**src/rtl/tx_ethernet.sv**
```systemverilog
// GMII transmit framer: preamble, header, payload, pad, FCS, IFG.
`timescale 1ns/1ps
module tx_ethernet #(
  parameter int              OCT         = 8,
  parameter logic [OCT-1:0]  PRE         = 8'b10101010,
  parameter logic [OCT-1:0]  SFD         = 8'b10101011,
  parameter int              PRE_LEN     = 7,
  parameter int              MIN_PAYLOAD = 46,
  parameter int              IFG_LEN     = 12
) (
  input  logic             TX_CLK,
  input  logic             rst,
  input  logic [OCT*6-1:0] mac_addr,
  input  logic             tx_start,
  input  logic [OCT*6-1:0] tx_mac_dst,
  input  logic [OCT*2-1:0] tx_len_type,
  input  logic [OCT-1:0]   tx_payload,
  input  logic             tx_payload_valid,
  input  logic             tx_payload_last,
  output logic             tx_payload_ready,
  output logic             tx_busy,
  output logic             tx_done,
  output logic             TX_EN,
  output logic [OCT-1:0]   TXD,
  output logic             TX_ER
);

  localparam logic [31:0] POLY     = 32'hEDB88320;
  localparam logic [3:0]  PRE_LAST = 4'(PRE_LEN - 1);
  localparam logic [3:0]  IFG_LAST = 4'(IFG_LEN - 1);
  localparam logic [10:0] MIN_P    = 11'(MIN_PAYLOAD);

  typedef enum logic [3:0] {
    S_IDLE, S_PRE, S_SFD, S_DST, S_SRC,
    S_LT, S_DATA, S_PAD, S_FCS, S_IFG
  } state_t;

  state_t             state;
  logic [3:0]         cnt;
  logic [10:0]        pcnt;
  logic [10:0]        pcnt_inc;
  logic [OCT*6-1:0]   dst_q;
  logic [OCT*6-1:0]   src_q;
  logic [OCT*2-1:0]   lt_q;
  logic [31:0]        crc;

  function automatic logic [31:0] crc_next(
    input logic [31:0]  c,
    input logic [OCT-1:0] d
  );
    logic [31:0] r;
    r = c ^ {{(32-OCT){1'b0}}, d};
    for (int i = 0; i < OCT; i++)
      r = r[0] ? ((r >> 1) ^ POLY) : (r >> 1);
    return r;
  endfunction

  // payload+pad octet count saturates rather than wrapping
  always_comb begin
    pcnt_inc = pcnt;
    if (pcnt != 11'h7FF)
      pcnt_inc = pcnt + 11'd1;
  end

  assign tx_payload_ready = (state == S_DATA);

  always_ff @(posedge TX_CLK) begin
    if (rst) begin
      state   <= S_IDLE;
      cnt     <= '0;
      pcnt    <= '0;
      dst_q   <= '0;
      src_q   <= '0;
      lt_q    <= '0;
      crc     <= 32'hFFFFFFFF;
      tx_busy <= 1'b0;
      tx_done <= 1'b0;
      TX_EN   <= 1'b0;
      TX_ER   <= 1'b0;
      TXD     <= '0;
    end else begin
      tx_done <= 1'b0;
      TX_EN   <= 1'b0;
      TX_ER   <= 1'b0;
      TXD     <= '0;
      unique case (state)
        S_IDLE: begin
          crc  <= 32'hFFFFFFFF;
          cnt  <= '0;
          pcnt <= '0;
          if (tx_start) begin
            dst_q   <= tx_mac_dst;
            src_q   <= mac_addr;
            lt_q    <= tx_len_type;
            tx_busy <= 1'b1;
            state   <= S_PRE;
          end
        end
        S_PRE: begin
          TX_EN <= 1'b1;
          TXD   <= PRE;
          if (cnt == PRE_LAST) begin
            cnt   <= '0;
            state <= S_SFD;
          end else begin
            cnt <= cnt + 4'd1;
          end
        end
        S_SFD: begin
          TX_EN <= 1'b1;
          TXD   <= SFD;
          crc   <= 32'hFFFFFFFF;
          cnt   <= '0;
          state <= S_DST;
        end
        S_DST: begin
          TX_EN <= 1'b1;
          TXD   <= dst_q[OCT*6-1 -: OCT];
          crc   <= crc_next(crc, dst_q[OCT*6-1 -: OCT]);
          dst_q <= dst_q << OCT;
          if (cnt == 4'd5) begin
            cnt   <= '0;
            state <= S_SRC;
          end else begin
            cnt <= cnt + 4'd1;
          end
        end
        S_SRC: begin
          TX_EN <= 1'b1;
          TXD   <= src_q[OCT*6-1 -: OCT];
          crc   <= crc_next(crc, src_q[OCT*6-1 -: OCT]);
          src_q <= src_q << OCT;
          if (cnt == 4'd5) begin
            cnt   <= '0;
            state <= S_LT;
          end else begin
            cnt <= cnt + 4'd1;
          end
        end
        S_LT: begin
          TX_EN <= 1'b1;
          TXD   <= lt_q[OCT*2-1 -: OCT];
          crc   <= crc_next(crc, lt_q[OCT*2-1 -: OCT]);
          lt_q  <= lt_q << OCT;
          if (cnt == 4'd1) begin
            cnt   <= '0;
            state <= S_DATA;
          end else begin
            cnt <= cnt + 4'd1;
          end
        end
        S_DATA: begin
          TX_EN <= 1'b1;
          cnt   <= '0;
          if (tx_payload_valid) begin
            TXD  <= tx_payload;
            crc  <= crc_next(crc, tx_payload);
            pcnt <= pcnt_inc;
            if (tx_payload_last)
              state <= (pcnt_inc < MIN_P) ? S_PAD : S_FCS;
          end else begin
            // underrun: poison the frame and skip the FCS
            TX_ER <= 1'b1;
            state <= S_IFG;
          end
        end
        S_PAD: begin
          TX_EN <= 1'b1;
          crc   <= crc_next(crc, '0);
          pcnt  <= pcnt_inc;
          if (pcnt_inc >= MIN_P)
            state <= S_FCS;
        end
        S_FCS: begin
          TX_EN <= 1'b1;
          TXD   <= ~crc[OCT-1:0];
          crc   <= crc >> OCT;
          if (cnt == 4'd3) begin
            cnt   <= '0;
            state <= S_IFG;
          end else begin
            cnt <= cnt + 4'd1;
          end
        end
        S_IFG: begin
          if (cnt == IFG_LAST) begin
            cnt     <= '0;
            tx_done <= 1'b1;
            tx_busy <= 1'b0;
            state   <= S_IDLE;
          end else begin
            cnt <= cnt + 4'd1;
          end
        end
        default: state <= S_IDLE;
      endcase
    end
  end

endmodule

```
**config.mk**
```make
export PLATFORM = asap7
export DESIGN_NAME = tx_ethernet
export DESIGN_NICKNAME = d
export VERILOG_FILES = /design/src/rtl/tx_ethernet.sv
export SDC_FILE = /design/constraint.sdc
export NUM_CORES = 1
export LEC_CHECK = 0
export ABC_CLOCK_PERIOD_IN_PS = 530
export BUFFER_PORTS_ARGS = -buffer_cell BUFx4_ASAP7_75t_R
export CAP_MARGIN = 15
export CORE_UTILIZATION = 60
export CORNER = TC
export CTS_BUF_LIST = BUFx8_ASAP7_75t_R
export DETAILED_ROUTE_END_ITERATION = 10
export PLACE_DENSITY = 0.9
export SYNTH_ARGS = -nofsm -noshare
export SYNTH_HDL_FRONTEND = slang
export SYNTH_SLANG_ARGS = --single-unit
```
**constraint.sdc**
```tcl
# times in ps, capacitances in fF
create_clock -name TX_CLK -period 530 [get_ports TX_CLK]
set_clock_uncertainty 15 [all_clocks]
set_input_delay 79.5 -clock TX_CLK [delete_from_list [all_inputs] [get_ports TX_CLK]]
set_output_delay 79.5 -clock TX_CLK [all_outputs]
set_load 2 [all_outputs]
```
Word-level counts from Yosys, hierarchy flattened
Index checks and enable logic that the tools add are counted.
Storage, ports and cells
  input port bits: 125
  output and inout bits: 13
  flip-flop bits (word level): 175
Operators by class
  mux-type cells: 77
  bitwise logic cells: 47
  $add $sub $neg: 2
  eq/ne operators: 25
  order comparisons: 2
  reduce and logical (&&, ||, !) cells: 21
Operator list (number)
  $mux W32: 41
  $not A13 Y14: 40
  $pmux W32 S7: 1
  $pmux W48 S2: 2
  $xor A32 B8 Y32: 4
  $mux W48: 2
  $mux W4: 16
  $pmux W8 S7: 1
  $pmux W4 S10: 1
  $pmux W11 S3: 1
  $pmux W16 S2: 1
  $eq A4 B3 Y1 const B: 6
  $pmux W4 S6: 1
  $mux W11: 2
  $ne A2 B2 Y1 const B: 9
  $mux W16: 1
  $eq A4 B2 Y1 const B: 3
  $eq A4 B4 Y1 const B: 3
  $add A11 B1 Y11 const B: 1
  $ge A11 B6 Y1 const B: 1
  $lt A11 B6 Y1 const B: 1
  $ne A11 B11 Y1 const B: 1
  $reduce_and A2 Y1: 5
  $reduce_and A9 Y1: 1
  17 further kinds: 29

Logic depth before layout (Yosys ltp)
Gate-level depths: netlist (run 1).
  depth after elaboration: 19
  mapped depth: 10

Worst setup path before layout (run 1)
No wires, ideal clock.
  path type: flip-flop to flip-flop
  from: register crc[7]
  to: register crc[23]
  clock period less this slack: 379.7 ps
  library setup time: 21.1 ps
  stages on the path, launching flop included: 9
  setup slack: 150.3 ps
  buffers on the path: 1
  data arrival time: 343.6 ps
  cells stage by stage: DFFHQNx1 BUFx12f XOR2x2 XNOR2x2 XNOR2x1 XNOR2x1 OA221x2 OA221x2 AOI22x1
On the way
  word-level cells in the longest chain between the ends: 12
RTL lines
  start, declared: RTL line 45  | logic [31:0] crc;
  start signal, assigned: RTL line 119  | crc <= crc_next(crc, dst_q[OCT*6-1 -: OCT]);
  start signal, assigned: RTL line 131  | crc <= crc_next(crc, src_q[OCT*6-1 -: OCT]);
  start signal, assigned: RTL line 143  | crc <= crc_next(crc, lt_q[OCT*2-1 -: OCT]);
  $xor A32 B8 Y32: RTL line 52  | r = c ^ {{(32-OCT){1'b0}}, d};
  $mux W32: RTL line 54  | r = r[0] ? ((r >> 1) ^ POLY) : (r >> 1);
  $not A13 Y14 (no line)
  $mux W32 (7 in series): RTL line 54
  $mux W32: RTL line 155  | if (tx_payload_valid) begin
  $pmux W32 S7 *: RTL line 86  | unique case (state)
Every way passes the cells marked *; elsewhere a longest branch is shown, timed or not. The select of a mux whose other input is x is not followed.
A chain may end at the register's enable or synchronous reset.

Final worst setup path (run 1)
  from: register state[1]
  to: output tx_payload_ready
On the way
  word-level cells in the longest chain between the ends: 1
RTL lines
  start, declared: RTL line 38  | state_t state;
  start signal, assigned: RTL line 160  | state <= (pcnt_inc < MIN_P) ? S_PAD : S_FCS;
  $eq A4 B3 Y1: RTL line 65  | assign tx_payload_ready = (state == S_DATA);
  end, declared: RTL line 20  | output logic tx_payload_ready,
Every way passes these cells.

==> key figures, run 1 <==
Status
  • Status: finished, violations left
  • Failing checks: slew limit

Synthesis
  • Syn nets: approximately 1600
  • Synthesized area: about 200 µm²
  • Synth Instances: 1487
  • Synth cell types: 39
  • Synth Area per Inst: 0.134 µm²
  • Dominant synthesized flop cell: DFFHQNx1
  • Synth warn: 1
  • Async SR Flop Fraction: 0%
  • Seq cells post-synth: 175
  • Seq/Total Area, Yosys: between 20% and 30%

Timing
  • Highest clock rate: 1980 MHz
  • Slew Limit Headroom: -3.89%
  • Final min period: between 500 and 600 ps
  • Final Hold Viols: 0
  • RSZ-0062 raised after global routing: false
  • Setup Viol. Count Final: 0
  • Period utilization: 95.5%
  • Setup TNS: 0 ps
  • Worst Tran Pin Value: 332 ps
  • Slew Viols, Final: 30
  • Final setup margin: 23.9 ps

Setup path
  • CP arrival: 412 ps
  • Crit path launch type: register
  • Critical Path Fanout Max: 21
  • Crit path capture type: primary output
  • CP Data Required Time: roughly 440 ps
  • Crit Path Class: register to primary output

Clocking
  • Post-CTS Hold Fix Bufs: 0
  • CTS tree: done
  • Post-CTS repair timing setup buffer count: 0
  • Clk buf depth: 2
  • Worst-skew pair later-pin latency: just over 70 ps
  • Reg clk slew, reported paths: 21 ps
  • Post-cts resize count: 0
  • H-tree depth: 4
  • CTS root buffer: BUFx8
  • TritonCTS Sinks: 175
  • Num CTS Buffers: 17

Routing
  • Initial DRC count: between 500 and 600
  • Routed Antenna Nets: 0
  • Post-Route WL: between 4000 and 5000 µm
  • DR WL/cell: 2.92 µm
  • Routed vias/inst: 8.70
  • M3 wirelength from detailed routing: 2450 µm
  • Via count: 14800
  • Wire length on M2: 1560 µm
  • M4 wire length: 741 µm
  • DRT Pass-1 Iters: 4
  • DRC Markers: 0

Power
  • Leakage power: 185 nW
  • Pwr/cell area: about 16000 mW/mm²
  • Peak supply drop: about 7.0 mV

Placed design
  • Port bufs: ~140
  • Final GP Congestion: 0.687
  • Worst Setup Slack post-DPL: 98.0 ps
  • Post-DP HPWL: 3570 µm
  • Placed Area: 211 µm²
  • Placed cells: 1666

GRT
  • Vias in the first global route: 13300
  • GRT busiest layer: M2
  • Total GRT Usage: 14.4%
  • M2 GRT Util: a little under a third
  • M3 Use GR: 29.7%
  • Overflow after GRT: 0
  • First-pass GRT wire length: 7380 µm
  • Grt M4 use: between 4 and 5%
  • Largest net degree at the start of global routing: 165

Floorplanning
  • Die width: 20.3 µm
  • Die Y: 20.3 µm
  • Die Area: 410 µm²
  • Core ar.: 329 µm²
  • I/O pins: about 140
  • Row cnt: between 60 and 70
  • Starting Density: about three fifths

Job
  • Max Cap Viol: 0

Layout
  • Most frequent cells in the layout: XNOR2x2 (216), DFFHQNx1 (174), BUFx4 (137), NAND2x1 (117), INVx1 (110)
  • # nets final: 1676
  • Diode count: 0
  • Post-route design area: 217 µm²
  • Share of layout cells above drive strength 1: between 40 and 50%
  • Commonest non-fill, non-tap cell in the layout: XNOR2x2
  • Fillers: 1417
  • Synthesis-to-finish area growth: 8.65%
  • Non-filler cells in the finished layout: 1698

Hold path
  • Worst hold path type: input port to register
## critical path: stages (launching register included)
cell and delay, ps:
DFFHQNx1 81, BUFx3 44, OR2x2 30, OR3x1 33, INVx1 86, BUFx4 61
## routing by layer
metal,vias up,share of wire (%)
M1,5314,-
M2,7808,31
M3,1434,49
M4,214,15
M5,2,4.1
M6,0,0.040
M7,-,0
## worst paths after layout
path | end | start | cells after the start | slack, ps
worst max-delay path | tx_payload_ready | state[1] | 5 | 24
worst min-delay path | src_q[6] | mac_addr[6] | 3 | 26
worst max register to register | src_q[43] | state[0] | 6 | 59
worst min register to register | dst_q[28] | dst_q[20] | 1 | 37
## power breakdown
group	switching, mW	internal [mW]	leakage (nW)
registers	0.121	0.573	38.9
clock network	0.169	0.127	5.98
logic	1.14	1.45	140
## state kept, by name, summed over array words and instances (netlist names), 4 cells and up
signal and count:
pcnt 11, dst_q 48, crc 32, cnt 4
src_q 48, lt_q 16, TXD 8, state 4
## cells by family (layout without fill, tap and decap cells)
logic type      after synthesis  in the layout  share of synthesized area, %
simple gates                318            318                          14.2
buf+inv                     233            310                          7.15
xor+xnor                    310            310                          25.0
compound gates              451            451                          28.1
flops                       175            175                          25.5
## synth_stat cells, types with 14 or more instances
cell type	instances	area [µm²]
BUFx2	111	8.09
INVx1	110	4.81
DFFHQNx1	175	51.0
AND3x1	23	2.01
NAND2x1	117	10.2
AND2x2	22	1.92
AO32x1	66	7.70
OAI21x1	21	2.45
NOR2x1	73	6.39
XOR2x2	80	12.8
AOI211x1	45	7.87
XNOR2x2	216	34.6
OR3x1	44	3.85
OA211x2	69	8.05
AO21x1	56	4.90
OA21x2	85	8.68
XNOR2x1	14	2.45
AOI21x1	25	2.92
AO221x1	20	2.92
## final cells by class
class                      count  area, µm²  share of cell area, %
clock buffer                  17       2.97                   1.37
timing repair buffer         167       17.0                   7.83
sequential                   175       51.0                   23.5
inverter                     111       4.88                   2.25
tap                          134       3.91                   1.80
clock inverter                15       2.78                   1.28
multi-input combinational   1079        135                   62.0
## metrics by stage
step | hold slack [ps] | power [mW] | util [%]
finish | 26.4 | 3.58 | 66.0
global route | 22.0 | 3.65 | 66.0
CTS | 23.3 | 3.53 | 66.0
detailed placement | 41.8 | 3.24 | 64.2
global placement | 41.6 | 3.21 | 64.2
floorplan | 40.4 | 2.99 | -
(Power assumes the default switching activity.)
==> run 2, diff against run 1 <==
ABC_AREA = 1   (was not set)
CORE_UTILIZATION = 50   (was 60)
PLACE_DENSITY = 0.78   (was 0.9)
==> run 2 against run 1 <==
The flow now finishes without violations. Synthesized cell count is 20% higher. Sequential power is 1% lower. Clock power hardly changed. Via count is 11% higher. Die area is 27% higher. Global-route usage is 1.9 points lower. Non-clock buffer count is 4 lower. Fmax is 8.7% higher. Area after synthesis is 8.3% higher. Sequential share of layout area is 1.6 points lower. Worst setup slack better by 41 ps. Flip-flop and latch count stayed put. Critical endpoint unchanged. Highest routed layer is now M7.
==> key figures, run 2 <==
Status
  • Status: finished, final reports clean

Setup path
  • CP arrival: 371 ps (-41 ps)
  • Crit Path Class: register to primary output
  • Critical Path Fanout Max: 19 (-9.5%)
  • CP Data Required Time: 436 ps (about the same)
  • Crit path capture type: primary output
  • Crit path launch type: register

GRT
  • Overflow after GRT: 0 (unchanged)
  • Total GRT Usage: 12.5% (-1.9 points)
  • Vias in the first global route: 14900 (+12%)
  • First-pass GRT wire length: 8250 µm (+12%)
  • Largest net degree at the start of global routing: 64 (-61%)

Layout
  • Top flop regs: dst_q: 48 flops, src_q: 48 flops, crc: 32 flops
  • Non-filler cells in the finished layout: 2024 (+19%)
  • Most frequent cells in the layout: XOR2x2 (259), INVx1 (224), DFFHQNx1 (175), AO21x1 (143), BUFx4 (137)
  • Commonest non-fill, non-tap cell in the layout: XOR2x2
  • Synthesis-to-finish area growth: 7.83%
  • Fillers: 2103 (+48%)
  • Diode count: 0 (unchanged)
  • # nets final: 1984 (+18%)
  • Share of layout cells above drive strength 1: 40.3% (-5.7 points)

Clocking
  • Post-CTS repair timing setup buffer count: 0 (unchanged)
  • H-tree depth: 4 (unchanged)
  • CTS root buffer: BUFx8
  • CTS tree: done
  • Post-CTS Hold Fix Bufs: 0 (unchanged)
  • Post-cts resize count: 0 (unchanged)
  • Clk buf depth: 2 (unchanged)
  • Worst-skew pair later-pin latency: 71 ps (about the same)
  • Num CTS Buffers: 17 (unchanged)
  • Reg clk slew, reported paths: 21 ps (about the same)
  • TritonCTS Sinks: 175 (unchanged)

Routing
  • Routed Antenna Nets: 0 (unchanged)
  • DRC Markers: 0 (unchanged)
  • DRT Pass-1 Iters: 4 (unchanged)
  • Via count: 16300 (+11%)
  • DR WL/cell: 2.72 µm (-6.7%)
  • Initial DRC count: 392 (-24%)
  • Post-Route WL: 5510 µm (+11%)
  • Routed vias/inst: 8.07 (-7.3%)

Job
  • Max Cap Viol: 0 (unchanged)

Floorplanning
  • Die Y: 22.8 µm (+13%)
  • I/O pins: 138 (unchanged)
  • Die width: 22.8 µm (+13%)
  • Row cnt: 76 (+13%)
  • Die Area: 520 µm² (+27%)
  • Core ar.: 426 µm² (+29%)
  • Starting Density: 50.9% (-9.9 points)

Synthesis
  • Post-synthesis simple-gate area fraction: 18.4% (+4.1 points)
  • Seq/Total Area, Yosys: 23.6% (-1.9 points)
  • Dominant synthesized flop cell: DFFHQNx1
  • Synthesized area: 216 µm² (+8.3%)
  • XOR/XNOR Fraction of Synth Area: 22.4% (-2.6 points)
  • Largest family of logic cells by synthesized area: compound AO/OA/AOI/OAI gates
  • Synth cell types: 40 (+2.6%)
  • Synth Area per Inst: 0.121 µm² (-9.8%)
  • Post-synthesis compound-gate area fraction: 26.9% (-1.3 points)
  • Synth top area share: 23.6% (-1.9 points)
  • Seq cells post-synth: 175 (unchanged)
  • Synth warn: 1 (unchanged)
  • Adder-cell share of the synthesized area: 0% (unchanged)
  • Synth Instances: 1785 (+20%)
  • Syn nets: 1910 (+18%)
  • Count leader, synth: XOR2x2
  • Cell taking the most area after synthesis: DFFHQNx1
  • Async SR Flop Fraction: 0% (unchanged)
  • Synth cell count leaders: XOR2x2 (259), INVx1 (225), DFFHQNx1 (175)
  • Ranking of synthesized cells by area: DFFHQNx1 (24%), XOR2x2 (19%), OA21x2 (6.4%)

Timing
  • Setup TNS: 0 ps (unchanged)
  • Highest clock rate: 2150 MHz (+8.7%)
  • Setup Viol. Count Final: 0 (unchanged)
  • Final Hold Viols: 0 (unchanged)
  • Slew Limit Headroom: 30.1% (+34 points)
  • Worst Tran Pin Value: 224 ps (-109 ps)
  • RSZ-0062 raised after global routing: false
  • Slew Viols, Final: 0 (-100%)
  • Period utilization: 87.8% (-7.6 points)
  • Final min period: 466 ps (-40.5 ps)

Power
  • Pwr/cell area: 17500 mW/mm² (+6.4%)
  • Reg power frac: 16.8% (-2.6 points)
  • Leakage power: 205 nW (+11%)
  • Clock power share: 7.2% (-1.1 points)
  • Switch Pwr: 1.79 mW (+26%)
  • Int Power: 2.30 mW (+6.8%)
  • Gate power share: 76.0% (+3.6 points)
  • Peak supply drop: 6.92 mV (-1.8%)
  • Switching Share: 43.8% (+4.0 points)

Placed design
  • Post-DP HPWL: 4050 µm (+13%)
  • Port bufs: 137 (unchanged)
  • Final GP Congestion: 0.647 (-5.8%)
  • Placed cells: 1992 (+20%)

Hold path
  • Worst hold path type: input port to register
==> run 2: through the flow <==
step | total power, mW | cell area (µm²) | setup WS [ps] | utilization (%) | hold slack (ps)
floorplan | 3.47 | 216 | 182 | - | 41.6
global placement | 3.73 | 229 | 111 | 53.7 | 42.8
detailed placement | 3.77 | 229 | 107 | 53.7 | 44.0
CTS | 4.06 | 233 | 65.4 | 54.9 | 20.1
global route | 4.20 | 233 | 51.6 | 54.9 | 19.0
finish | 4.09 | 233 | 64.4 | 54.9 | 23.7
==> run 2: cell families (layout without fill, tap and decap cells) <==
kind of cell              Yosys count  after routing
AOI/OAI and AO/OA                 536            536
xor gates and xnor gates          301            301
buffers and inverters             343            430
DFF                               175            175
and+or+nand+nor                   430            430
==> run 2: layer usage <==
metal / track usage, % / up-vias / routed length, µm
M7: 0.0214 / - / 1
M6: 0.142 / 2 / 6
M5: 2.80 / 2 / 156
M4: 4.44 / 175 / 735
M3: 25.7 / 1291 / 2700
M2: 27.7 / 8777 / 1900
M1: - / 6080 / -
==> run 2: final timing paths <==
| path | from | to | slack, ps | cells past startpoint |
|---|---|---|---|---|
| hold reg to reg | cnt[0] | cnt[0] | 44 | 1 |
| setup / recovery | state[2] | tx_payload_ready | 64 | 6 |
| hold / removal | tx_mac_dst[2] | dst_q[2] | 24 | 2 |
| setup reg to reg | crc[0] | crc[23] | 101 | 9 |
==> run 2: area by class of cell <==
cell class                 instances  area [µm²]  area share, %
tap                              152        4.43           1.90
sequential                       175        51.0           21.9
inverter                         235        10.5           4.48
multi-input combinational       1267         146           62.7
timing repair buffer             163        16.3           6.99
clock buffer                      19        3.32           1.42
clock inverter                    13        1.47          0.631
==> run 2: power by group through the flow <==
stage / combinational (mW) / clock (mW) / sequential [mW]
floorplan: 2.83 / 0 / 0.645
global placement: 3.03 / 0 / 0.699
detailed placement: 3.07 / 0 / 0.700
CTS: 3.08 / 0.298 / 0.684
global route: 3.20 / 0.309 / 0.691
finish: 3.11 / 0.295 / 0.686
==> run 2: critical path: stages (launching register included) <==
cell and delay (ps):
DFFHQNx1 81, INVx2 18, NAND2x1 15, NOR2x1 19, NAND2x1 46, INVx2 67
BUFx4 54
==> run 3, diff against run 2 <==
BUFFER_PORTS_ARGS = not set   (was -buffer_cell BUFx4_ASAP7_75t_R)
CORE_ASPECT_RATIO = 1.2   (was not set)
CORE_UTILIZATION = 35   (was 50)
DONT_BUFFER_PORTS = 1   (was not set)
PLACE_DENSITY = 0.59   (was 0.78)
==> run 3 against run 2 <==
Flip-flop and latch count did not move. Register-to-register slack worse by 3 ps. Clock-buffer cell count is 2 lower. Fmax increased by 1.2%. Global-route usage shrank 2.6 points. Non-clock buffer count shrank 129. Die area grew 39%.
==> key figures, run 3 (same netlist as run 2, synthesis figures left out) <==
Floorplanning
  • I/O pins: 138 (unchanged)
  • Row cnt: 100 (+32%)
  • Starting Density: 35.4% (-15 points)
  • Die Y: 29.2 µm (+28%)
  • Core ar.: 611 µm² (+44%)
  • Die Area: 722 µm² (+39%)
  • Die width: 24.7 µm (+8.3%)

GRT
  • Vias in the first global route: 14200 (-4.3%)
  • Total GRT Usage: 9.89% (-2.6 points)
  • Largest net degree at the start of global routing: 81 (+27%)
  • First-pass GRT wire length: 8680 µm (+5.1%)
  • Overflow after GRT: 0 (unchanged)

Hold path
  • Hold Path End: TXD[6]
  • Worst hold path depth: 2 (unchanged)
  • Worst hold path type: input port to register
  • Worst hold start: tx_payload[6]

Clocking
  • TritonCTS Sinks: 175 (unchanged)
  • Worst-skew pair later-pin latency: 73 ps (+2 ps)
  • Num CTS Buffers: 17 (unchanged)
  • Reg clk slew, reported paths: 22 ps (about the same)
  • CTS root buffer: BUFx8
  • Clk buf depth: 2 (unchanged)
  • H-tree depth: 4 (unchanged)
  • CTS tree: done
  • Post-CTS repair timing setup buffer count: 0 (unchanged)

Layout
  • Top flop regs: dst_q: 48 flops, src_q: 48 flops, crc: 32 flops
  • Fillers: 2946 (+40%)
  • Most frequent cells in the layout: XOR2x2 (259), INVx1 (223), DFFHQNx1 (175), AO21x1 (143), OA21x2 (136)
  • Share of layout cells above drive strength 1: 35.9% (-4.4 points)
  • # nets final: 1855 (-6.5%)
  • Synthesis-to-finish area growth: 3.48%
  • Commonest non-fill, non-tap cell in the layout: XOR2x2
  • Fin util: 36.7% (-18 points)
  • Diode count: 0 (unchanged)

Setup path
  • CP Data Required Time: 436 ps (about the same)
  • CP arrival: 365 ps (-6 ps)
  • Crit Path Class: register to primary output
  • Critical R2R Launch: state[0]
  • Worst R2R Path Depth: 6 (-3)
  • Worst setup path start: state[2]
  • R2r setup slk: 98 ps (-3 ps)
  • Reg2Reg Capture Point: dst_q[0]
  • Crit path launch type: register
  • Critical Path Fanout Max: 21 (+2)
  • Crit path capture type: primary output

Placed design
  • Final GP Congestion: 0.631 (-2.5%)
  • Port bufs: 0 (-100%)
  • Post-DP HPWL: 4500 µm (+11%)
  • Worst Setup Slack post-DPL: 113 ps (+5.98 ps)

Power
  • Leakage power: 190 nW (-7.4%)
  • Int Power: 2.28 mW (-0.94%)
  • Gate power share: 75.5% (-0.5 points)
  • Switch Pwr: 1.84 mW (+2.9%)
  • Pwr/cell area: 18400 mW/mm² (+5.0%)
  • Clock power share: 8.0% (+0.8 points)
  • Switching Share: 44.7% (+0.95 points)
  • Reg power frac: 16.6% (-0.2 points)
  • Peak supply drop: 6.09 mV (-12%)

Routing
  • Initial DRC count: 332 (-15%)
  • DR WL/cell: 3.10 µm (+14%)
  • Post-Route WL: 6020 µm (+9.3%)
  • Routed Antenna Nets: 0 (unchanged)
  • Routed vias/inst: 8.01 (-0.74%)
  • DRT Pass-1 Iters: 4 (unchanged)
  • DRC Markers: 0 (unchanged)
  • Via count: 15600 (-4.7%)

Timing
  • Setup Viol. Count Final: 0 (unchanged)
  • Period utilization: 86.8% (-1.1 points)
  • Setup TNS: 0 ps (unchanged)
  • Final Hold Viols: 0 (unchanged)
  • Highest clock rate: 2170 MHz (+1.2%)
  • Slew Viols, Final: 0 (unchanged)
  • Final setup margin: 70.1 ps (+5.63 ps)
  • RSZ-0062 raised after global routing: false
  • Final min period: 460 ps (-5.63 ps)
  • WHS: 7.99 ps (-15.7 ps)
  • Worst Tran Pin Value: 170 ps (-53.2 ps)
  • Slew Limit Headroom: 46.8% (+17 points)

Job
  • Max Cap Viol: 0 (unchanged)

Status
  • Status: finished, final reports clean
[run 3: cell count changes in the layout (fill, tap and decap cells not counted), moves of 3 or more]
cell,change
BUFx2,+4
CKINVDCx9p33,+4
BUFx6f,+3
BUFx4,-137
INVx2,-3
[run 3: what timing repair did]
action                                 4_1_cts  5_1_grt
gates resized for setup                      0        0
endpoints found under the hold margin       10        0
hold buffers                                 4        0
[run 3: worst max-delay path by stage]
stage,slack [ps],end
floorplan,182,crc[20]
global placement,120,crc[23]
detailed placement,113,crc[23]
CTS,72,tx_payload_ready
global route,53,tx_payload_ready
finish,70,tx_payload_ready
[run 3: worst max-delay path: stages, from the launching register on]
cell and delay [ps]:
DFFHQNx1 81, INVx2 20, NAND2x1 17, NOR2x1 19
NAND2x1 23, BUFx6f 40, INVx2 39, BUFx3 45
[run 3: layer usage]
metal | wire length, µm | GRT usage, % | vias to the layer above
M7 | 0 | 0 | -
M6 | 0 | 0 | 0
M5 | 248 | 3.08 | 0
M4 | 546 | 2.56 | 134
M3 | 3100 | 21.6 | 971
M2 | 2120 | 20.7 | 8628
M1 | - | - | 5824
[run 3: area by class of cell]
cell class                      instances  area, µm²  share of cell area [%]
Clock inverter                         15       4.16                    1.86
Multi-Input combinational cell       1267        146                    65.3
Inverter                              235       10.5                    4.68
Timing Repair Buffer                   34       3.15                    1.41
Sequential cell                       175       51.0                    22.8
Tap cell                              200       5.83                    2.60
Clock buffer                           17       2.97                    1.33
[run 3: power by group through the flow]
stage	Combinational (mW)	Sequential (mW)	Clock [mW]
final	3.11	0.684	0.328
after global routing	3.20	0.690	0.345
after CTS	3.09	0.683	0.333
after detailed placement	3.08	0.701	0
after global placement	3.06	0.701	0
after floorplan	2.83	0.645	0
[run 3: through the flow]
step	cell area, µm²	std cells	power [mW]
after floorplan	216	1785	3.47
after global placement	217	1907	3.76
after detailed placement	217	1907	3.78
after CTS	224	1943	4.11
after global routing	224	1943	4.24
final	224	1943	4.12
